<file path="src/rtl/riscv_fetch_stage.sv">
// Instruction fetch stage: one outstanding imem request, IF/ID register plus a
// one-entry skid buffer, redirect handling with single late-response discard.
module riscv_fetch_stage #(
    parameter int              XLEN     = 32,
    parameter logic [XLEN-1:0] RESET_PC = '0
) (
    input  logic            clk,
    input  logic            rst,
    output logic            imem_req_valid,
    input  logic            imem_req_ready,
    output logic [XLEN-1:0] imem_req_addr,
    input  logic            imem_rsp_valid,
    input  logic [XLEN-1:0] imem_rsp_data,
    input  logic            stall_i,
    input  logic            redirect_valid,
    input  logic [XLEN-1:0] redirect_pc,
    output logic            if_id_valid,
    output logic [XLEN-1:0] if_id_pc,
    output logic [XLEN-1:0] if_id_instr
);

    typedef enum logic {S_REQ, S_WAIT} state_t;

    state_t          state;
    logic [XLEN-1:0] pc_q;
    logic [XLEN-1:0] inflight_pc;
    logic            discard;
    logic            skid_valid;
    logic [XLEN-1:0] skid_pc;
    logic [XLEN-1:0] skid_instr;

    logic handshake;
    logic consume;
    logic rsp_take;
    logic deliver;

    // No new request while the skid holds an entry: that bounds storage to two.
    assign imem_req_valid = ~rst & (state == S_REQ) & ~skid_valid & ~redirect_valid;
    assign imem_req_addr  = pc_q;
    assign handshake      = imem_req_valid & imem_req_ready;
    assign consume        = if_id_valid & ~stall_i;
    assign rsp_take       = (state == S_WAIT) & imem_rsp_valid;
    assign deliver        = rsp_take & ~discard;

    always_ff @(posedge clk or posedge rst) begin
        if (rst) begin
            state       <= S_REQ;
            pc_q        <= RESET_PC;
            inflight_pc <= '0;
            discard     <= 1'b0;
            skid_valid  <= 1'b0;
            skid_pc     <= '0;
            skid_instr  <= '0;
            if_id_valid <= 1'b0;
            if_id_pc    <= '0;
            if_id_instr <= '0;
        end else if (redirect_valid) begin
            pc_q        <= redirect_pc & ~XLEN'(3);
            if_id_valid <= 1'b0;
            skid_valid  <= 1'b0;
            // A coincident response is simply dropped; otherwise mark the pending one stale.
            if (rsp_take) begin
                state   <= S_REQ;
                discard <= 1'b0;
            end else if (state == S_WAIT) begin
                discard <= 1'b1;
            end
        end else begin
            if (handshake) begin
                state       <= S_WAIT;
                inflight_pc <= pc_q;
                pc_q        <= pc_q + XLEN'(4);
            end
            if (rsp_take) begin
                state   <= S_REQ;
                discard <= 1'b0;
            end
            if (consume) begin
                if (skid_valid) begin
                    if_id_pc    <= skid_pc;
                    if_id_instr <= skid_instr;
                    skid_valid  <= deliver;
                    if (deliver) begin
                        skid_pc    <= inflight_pc;
                        skid_instr <= imem_rsp_data;
                    end
                end else if (deliver) begin
                    if_id_pc    <= inflight_pc;
                    if_id_instr <= imem_rsp_data;
                end else begin
                    if_id_valid <= 1'b0;
                end
            end else if (deliver) begin
                if (!if_id_valid) begin
                    if_id_valid <= 1'b1;
                    if_id_pc    <= inflight_pc;
                    if_id_instr <= imem_rsp_data;
                end else begin
                    skid_valid <= 1'b1;
                    skid_pc    <= inflight_pc;
                    skid_instr <= imem_rsp_data;
                end
            end
        end
    end

endmodule

</file>
<file path="config.mk">
export PLATFORM = asap7
export DESIGN_NAME = riscv_fetch_stage
export DESIGN_NICKNAME = d
export VERILOG_FILES = /design/src/rtl/riscv_fetch_stage.sv
export SDC_FILE = /design/constraint.sdc
export NUM_CORES = 1
export LEC_CHECK = 0
export BUFFER_PORTS_ARGS = -buffer_cell BUFx4_ASAP7_75t_R
export CORE_MARGIN = 2
export CORE_UTILIZATION = 25
export CORNER = TC
export CTS_CLUSTER_DIAMETER = 20
export CTS_CLUSTER_SIZE = 16
export DETAILED_ROUTE_END_ITERATION = 7
export GPL_TIMING_DRIVEN = 0
export SYNTH_ARGS = -nofsm -noshare
export SYNTH_HDL_FRONTEND = slang
export SYNTH_SLANG_ARGS = --single-unit
</file>
<file path="constraint.sdc">
# times in ps, capacitances in fF
create_clock -name clk -period 770 [get_ports clk]
set_input_delay 154 -clock clk [delete_from_list [all_inputs] [get_ports clk]]
set_output_delay 154 -clock clk [all_outputs]
set_load 3 [all_outputs]
</file>
==> results of run 1 <==
## sequential cells by signal, summed over array words and instances, names as in the netlist, 30 cells and up
signal and count:
skid_pc 30, imem_req_addr 30, inflight_pc 30, if_id_pc 30, skid_instr 32, if_id_instr 32
## per-layer routing
| layer | vias up | routed length (um) | track usage [%] |
|---|---|---|---|
| M2 | 5622 | 1346 | 12.91 |
| M3 | 595 | 1676 | 11.13 |
| M1 | 3591 | - | - |
| M6 | 0 | 0 | 0 |
| M4 | 103 | 418 | 2.957 |
| M7 | - | 0 | 0 |
| M5 | 0 | 138 | 2.033 |
## cell families (layout without fill, tap and decap cells)
family	after synthesis	in the layout	synth area share [%]
compound gates	297	297	23.94
simple gates	219	219	14.55
buf+inv	206	402	8.159
flops	188	188	52.82
xor+xnor	4	4	0.4755
other cells	2	192	0.06484
## layout by cell type, fill, tap and decap left out, types with 2 or more instances in the layout
cell            n
AO221x1        11
OR5x1           4
AND2x2         16
NAND2x1       143
NOR2x1         13
INVx5           2
DFFASRHQNx1   188
BUFx2          67
INVx4           4
AOI21x1        45
OA211x2        65
OR2x2           8
BUFx4         161
AO22x1          4
AO222x2         2
INVx1         137
AND3x1          5
OR3x1          14
NOR3x1          2
INVx6           2
BUFx24          3
CKINVDCx5p33    3
AO21x1         61
OA21x2         89
XNOR2x2         4
AOI211x1        2
BUFx16f        16
TIELOx1         4
AO32x1         13
OAI21x1         3
CKINVDCx6p67    2
OR4x1          13
TIEHIx1       188
## power by group
group          switching [mW]  leakage (nW)  internal (mW)
clock                   0.136          10.7          0.164
sequential             0.0485          34.2          0.351
combinational           0.148          83.8          0.151
total                   0.333           129          0.667
## per-stage QoR
step / hold slack, ps / cell area, um2 / utilization [%]
2_1_floorplan: 56.03 / 143.2 / -
3_3_place_gp: 57.75 / 164.6 / 30.96
3_5_place_dp: 58.24 / 166.0 / 31.22
4_1_cts: 57.85 / 174.1 / 32.74
5_1_grt: 59.30 / 174.1 / 32.74
6_report: 57.49 / 174.1 / 32.74
## critical path, cell delays in order
cell and delay [ps]:
BUFx4 27, NOR2x1 14, AND3x1 30, BUFx4 30
## worst paths after layout
| kind | start | end | slack [ps] |
|---|---|---|---|
| worst max-delay path | rst | imem_req_valid | 359 |
| min in group asynchronous | rst | if_id_pc[29] | 108 |
| worst min register to register | if_id_instr[3] | if_id_instr[3] | 57 |
| worst min-delay path | if_id_instr[3] | if_id_instr[3] | 57 |
| worst max register to register | imem_req_addr[2] | imem_req_addr[27] | 413 |
| max in group asynchronous | rst | if_id_instr[24] | 543 |
## layout make-up
type                            instances  area share, %
Sequential cell                       188          40.94
Multi-Input combinational cell        520          30.20
Timing Repair Buffer                  164          10.19
Tie cell                              192          4.825
Inverter                              138          3.493
Clock buffer                           18          3.166
Buffer                                 68          2.856
Tap cell                              170          2.848
Clock inverter                         14          1.483
==> results.md, run 1 <==
* Outcome: finished, final reports clean
* Post_cts resized at 0
* Drt first-iter violations at 205
* Post-DRT Antenna Nets at 0
* Pwr Total at 0.9998 mW
* Final hold viol count at 0
* Count leader, synth: DFFASRHQNx1
* Yosys warns at 1
* Die Y at 27.23 um
* Gate Count Post-Synth at 916
* Area delta synth->final at 29.02%
* Largest cells by area after synthesis: DFFASRHQNx1, NAND2x1, OA21x2
* Clock Pin Slew Worst Setup and Hold Paths at 15 ps
* #FFs+latches synth at 188
* Clock buffer depth at 2
* Sequential share of the synthesized area at 52.82%
* Number of global-route vias before repair at 8844
* FP Rows at 85
* Leading area contributor after synthesis: DFFASRHQNx1
* Cells after DPL at 1440
* Placer congestion estimate at 0.5357
* Leakage at 128.6 nW
* Share of cells above drive strength 1 at 34.49%
* CP Capture Type: output pin
* PortBufs at 161
* Fillers at 2445
* Clock root buffer: BUFx8
* Dpl ws at 327.9 ps
* Htree depth at 4
* Crit-path max FO at 3
* Total GRT Usage at 5.904%
* DP Wirelength at 2740 um
* Worst Max-Slew Pin Slew at 135.6 ps
* Yosys cell types at 29
* Routed vias at 9911
* Syn_area_per_cell at 0.1473 um2
* Synthesized cell area at 134.9 um2
* Multi-input gate area at 52.56 um2
* WL per Instance at 2.431 um
* Startpoint types: input pin
* Iteration count of the initial detailed-routing pass at 4
* Hold depth at 1
* Top post-synthesis cells by count: DFFASRHQNx1, NAND2x1, INVx1, OA21x2, BUFx2
* Hold Buf Count CTS at 0
* PnR worst setup slack at 358.6 ps
* Final Max Slew Viols at 0
* Final period utilization at 53.42%
* Initial Util at 25.38%
* Vias per inst at 6.733
* Ys async rst share at 100.0%
* RSZ-0062 raised after global routing: false
* Setup Skew at 7.215 ps
* Detailed-route DRC error count at 0
* Die W at 27.23 um
* Crit path DAT at 257 ps
* VDD IR max at 1.520 mV
* Max Clock Freq at 2.431 GHz
* Final wirelength at 3579 um
* TritonCTS clock tree: built
* Setup Viol. Count Final at 0
* Setup Crit Path Kind: in2out
* CTS Buf Count at 17
* HP Class: reg2reg
* Final Critical Period at 411.4 ps
* Die footprint at 741.5 um2
* Top cell type's share of synthesized area at 52.82%
* Largest net degree at the start of global routing at 56
* First-pass GRT wire length at 5349 um
* CP required at 616 ps
* Max-Cap Viols at 0
* Clock sink count at 188
* Number of diodes at 0
* Placeable core region at 531.7 um2
* Skew-Pair Late Insertion Delay at 83 ps
* Post-CTS Repair Setup Buffers at 0
* Residual overflow from global routing at 0
* TNS Setup at 0 ps
* Ys flop type: DFFASRHQNx1
* # IOs at 168
* Register area at 71.27 um2
* Max_slew headroom at 57.63%
* Final std cells w/o fill at 1472
* Pwr dens at 5744 nW/um2
* Layout Nets at 1359
* R2R cell count at 6
(Power assumes the default switching activity.)
==> inputs of run 2 (changes only) <==
- clock period: 770 -> 362 ps (I/O delays scaled with it)
==> results.md, run 2 (synthesis gave the netlist of run 1 again) <==
* Sequential fraction of design power at 40.1%
* Placer congestion estimate at 0.5412
* Residual overflow from global routing at 0
* Final wirelength at 3565 um
* M2 GRT Util at 12.95%
* Final period utilization at 97.27%
* Cell mode on critical path: OR4x1
* Worst path cell trace: OR5x1 -> OR4x1 -> BUFx3 -> OR4x1 -> OA211x2 -> OR3x1
* HP Class: in2reg
* Post-layout util at 32.55%
* TNS Setup at 0 ps
* VDD IR max at 3.480 mV
* Worst path depth at 6
* Number of diodes at 0
* Clock buffer depth at 2
* Setup Viol. Count Final at 0
* Cells after DPL at 1439
* Crit path to: imem_req_addr[27]
* Initial Util at 25.38%
* Layout Nets at 1361
* Placeable core region at 531.7 um2
* Placed standard-cell area at 165.6 um2
* CP peak stage delay at 73 ps
* Htree depth at 4
* RR Endpoint: imem_req_addr[27]
* Startpoint types: register
* Biggest regs: if_id_instr: 32 flops, skid_instr: 32 flops
* Most frequent cells in the layout: DFFASRHQNx1, TIEHIx1, BUFx4
* Outcome: finished, final reports clean
* PortBufs at 161
* Internal power at 1.425 mW
* Crit-path max FO at 10
* Post_cts resized at 0
* Pwr Total at 2.122 mW
* WL per Instance at 2.419 um
* Share of cells above drive strength 1 at 34.59%
* Drt first-iter violations at 206
* GR peak layer: M2
* Hold wc startpoint: imem_rsp_valid
* Post-DRT Antenna Nets at 0
* Die footprint at 741.5 um2
* CP max stage cell: DFFASRHQNx1
* Min Hold Slack at 8.045 ps
* Skew-Pair Late Insertion Delay at 86 ps
* CP Capture Type: register
* Post-CTS Repair Setup Buffers at 0
* Clock Pin Slew Worst Setup and Hold Paths at 15 ps
* RSZ-0062 raised after global routing: false
* Buffer and inverter count on the worst path at 1
* Register area at 71.27 um2
* Routed vias at 9865
* Area delta synth->final at 28.28%
* M3 Use GR at 11.36%
* Leakage at 128.5 nW
* Final std cells w/o fill at 1474
* Iteration count of the initial detailed-routing pass at 4
* Family with the most delay on the worst path: simple AND/OR/NAND/NOR gates
* Detailed-route DRC error count at 0
* Crit path DAT at 425 ps
* Max Clock Freq at 2.840 GHz
* Vias per inst at 6.693
* Final Max Slew Viols at 0
* Clk pwr share at 30.0%
* Setup Skew at 11.02 ps
* Final hold viol count at 0
* Max-Cap Viols at 0
* First-pass GRT wire length at 5308 um
* Worst R2R Setup Slack at 10 ps
* Dpl ws at -5.138 ps
* PnR worst setup slack at 9.871 ps
* Combinational power share at 29.9%
* Hold Buf Count CTS at 0
* Pwr dens at 12260 nW/um2
* FP Rows at 85
* Setup Crit Path Kind: reg2reg
* Largest net degree at the start of global routing at 69
* Final instance area at 173.1 um2
* Clock sink count at 188
* TritonCTS clock tree: built
* CTS Buf Count at 17
* Total GRT Usage at 5.874%
* Die Y at 27.23 um
* Crit path from: imem_req_addr[2]
* Switching Power at 0.6969 mW
* Fillers at 2456
* Worst r2r src: imem_req_addr[2]
* R2R cell count at 6
* Final Critical Period at 352.1 ps
* Clock root buffer: BUFx8
* Multi-input gate area at 52.56 um2
* DP Wirelength at 2750 um
* Max_slew headroom at 58.97%
* Die W at 27.23 um
* M4 Usage GRT at 2.674%
* CP required at 435 ps
* Switching share of power at 32.83%
* Number of global-route vias before repair at 8810
* # IOs at 168
* Worst Max-Slew Pin Slew at 131.3 ps
[run 2: layout make-up]
type,instances,share of cell area (%)
Tap cell,170,2.864
Buffer,68,2.873
Clock buffer,20,3.327
Sequential cell,188,41.18
Inverter,138,3.521
Timing Repair Buffer,166,10.15
Tie cell,192,4.852
Clock inverter,12,0.8677
Multi-Input combinational cell,520,30.37
[run 2: worst min-delay path by stage]
stage,endpoint,slack (ps),cells after the start
2_1_floorplan,if_id_instr[0],56,1
3_3_place_gp,if_id_instr[1],58,1
3_5_place_dp,if_id_instr[2],58,1
4_1_cts,state,0.9,2
5_1_grt,state,0.03,2
6_report,state,8,2
[run 2: per-layer routing]
layer	vias up	wire (um)
M1	3595	-
M2	5561	1374
M3	600	1694
M4	109	371
M5	0	125
M6	0	0
M7	-	0
[run 2: power groups by stage]
stage	clock network (mW)	logic, mW	registers [mW]
4_1_cts	0.649	0.652	0.852
3_3_place_gp	0	0.643	0.866
2_1_floorplan	0	0.379	0.851
5_1_grt	0.669	0.677	0.860
6_report	0.637	0.635	0.850
3_5_place_dp	0	0.650	0.864
==> inputs of run 3 (changes only) <==
- ABC_AREA: not set -> 1
==> results.md, run 3 <==
* Worst Max-Slew Pin Slew at 150.0 ps
* Clock sink count at 188
* Pwr Total at 2.800 mW
* Htree depth at 4
* Final Max Slew Viols at 0
* Sequential fraction of design power at 41.8%
* Residual overflow from global routing at 0
* Final hold viol count at 0
* Largest cells by area after synthesis: DFFASRHQNx1, NAND2x1, NOR2x1
* Die W at 28.52 um
* R2R cell count at 7
* VDD IR max at 3.761 mV
* Setup Viol. Count Final at 0
* Final Critical Period at 325.7 ps
* Gate Count Post-Synth at 1074
* Total GRT Usage at 5.722%
* Skew-Pair Late Insertion Delay at 86 ps
* Startpoint types: register
* Die Y at 28.52 um
* Post-layout util at 31.83%
* #FFs+latches synth at 188
* Yosys cell types at 28
* Outcome: finished, final reports clean
* CTS Buf Count at 17
* Post-CTS Repair Setup Buffers at 0
* PnR worst setup slack at 36.34 ps
* Ys async rst share at 100.0%
* Leakage at 139.3 nW
* M3 wire length at 1786 um
* Post_cts resized at 0
* FP Rows at 90
* Syn_area_per_cell at 0.1400 um2
* Max Clock Freq at 3.071 GHz
* Count leader, synth: NAND2x1
* Switching share of power at 34.73%
* Ys flop type: DFFASRHQNx1
* Setup Skew at 10.69 ps
* Placeable core region at 594.4 um2
* Most common cell after layout, fill and taps aside: NAND2x1
* TritonCTS clock tree: built
* TNS Setup at 0 ps
* Internal power at 1.828 mW
* Detailed-route DRC error count at 0
* Hold Buf Count CTS at 0
* Switching Power at 0.9726 mW
* Clock buffer depth at 2
* M4 WL at 343 um
* Leading area contributor after synthesis: DFFASRHQNx1
* First-pass GRT wire length at 5723 um
* CP Capture Type: output pin
* Number of global-route vias before repair at 9397
* Clock root buffer: BUFx8
* Worst R2R Setup Slack at 39 ps
* Area delta synth->final at 25.84%
* PortBufs at 160
* Post-DRT Antenna Nets at 0
* Sequential share of the synthesized area at 47.40%
* HP Class: in2async
* RSZ-0062 raised after global routing: false
* # IOs at 168
* Final period utilization at 89.96%
* Top cell type's share of synthesized area at 47.40%
* Number of diodes at 0
* Routed vias at 10.11k
* Most frequent cells in the layout: NAND2x1, DFFASRHQNx1, TIEHIx1
* Biggest regs: if_id_instr: 32 flops, skid_instr: 32 flops
* Dpl ws at 17.13 ps
* Drt first-iter violations at 157
* Synthesized cell area at 150.3 um2
* Yosys warns at 1
* Die footprint at 813.6 um2
* DP Wirelength at 3001 um
* WL per Instance at 2.308 um
* Share of cells above drive strength 1 at 23.99%
* Largest net degree at the start of global routing at 52
* Setup Crit Path Kind: reg2out
* Final wirelength at 3783 um
* Crit path DAT at 253 ps
* Iteration count of the initial detailed-routing pass at 4
* Max_slew headroom at 53.12%
* Combinational power share at 35.6%
* Initial Util at 25.29%
* Layout Nets at 1516
* WL M2 at 1481 um
* Clock Pin Slew Worst Setup and Hold Paths at 15 ps
* Pwr dens at 14800 nW/um2
* Placer congestion estimate at 0.5625
* CP required at 290 ps
* Crit-path max FO at 4
* Max-Cap Viols at 0
* Top post-synthesis cells by count: NAND2x1, DFFASRHQNx1, NOR2x1, INVx1, OAI21x1
* Vias per inst at 6.168
* Clk pwr share at 22.6%
run 3: final timing paths:
kind | from | endpoint
min in group clk | redirect_pc[6] | imem_req_addr[6]
worst min register to register | if_id_instr[16] | if_id_instr[16]
worst max register to register | if_id_valid | if_id_pc[15]
worst min-delay path | rst | imem_req_addr[30]
worst max-delay path | state | imem_req_valid
max in group asynchronous | rst | if_id_instr[22]
run 3: area by class of cell:
class / count / area [um2]
tie: 192 / 8.398
clock inverter: 13 / 1.910
tap: 180 / 5.249
buffer: 61 / 5.847
timing repair buffer: 163 / 17.64
sequential: 188 / 71.27
multi-input combinational: 686 / 67.13
inverter: 137 / 6.080
clock buffer: 19 / 5.686
fill: 2781 / 405.2
run 3: power groups by stage:
stage	Clock [mW]	Combinational, mW	Sequential, mW
after floorplan	0	0.694	1.17
after global placement	0	1.00	1.19
after detailed placement	0	1.01	1.19
after CTS	0.645	1.02	1.17
after global routing	0.666	1.06	1.19
final	0.634	0.996	1.17
run 3: per-stage QoR:
step	cell area, um2	instances	hold slack [ps]
floorplan	158.7	1264	54.79
global placement	180.3	1604	56.56
detailed placement	181.6	1607	56.72
CTS	189.2	1639	8.976
global route	189.2	1639	11.49
finish	189.2	1639	13.79
run 3: kinds of logic (layout without fill, tap and decap cells):
family | Yosys count | after routing | share of synthesized area (%)
AOI/OAI and AO/OA | 296 | 296 | 20.87
xor gates and xnor gates | 14 | 14 | 1.493
and+or+nand+nor | 376 | 376 | 22.28
buffers and inverters | 198 | 393 | 7.894
other | 2 | 192 | 0.05818
DFF | 188 | 188 | 47.40
run 3: per-layer routing:
metal  up-vias  part of all wire, %  global-route usage (%)
M5           0                  4.5                   2.144
M3         454                   47                   10.89
M1        3906                    -                       -
M2        5620                   39                   12.48
M6           0                    0                       0
M7           -                    0                       0
M4         129                  9.1                   2.614
run 3: critical path, stage by stage, from the launching register on:
cell and delay, ps:
DFFASRHQNx1 75, AND2x2 36, NAND2x1 17, INVx1 10, BUFx4 28
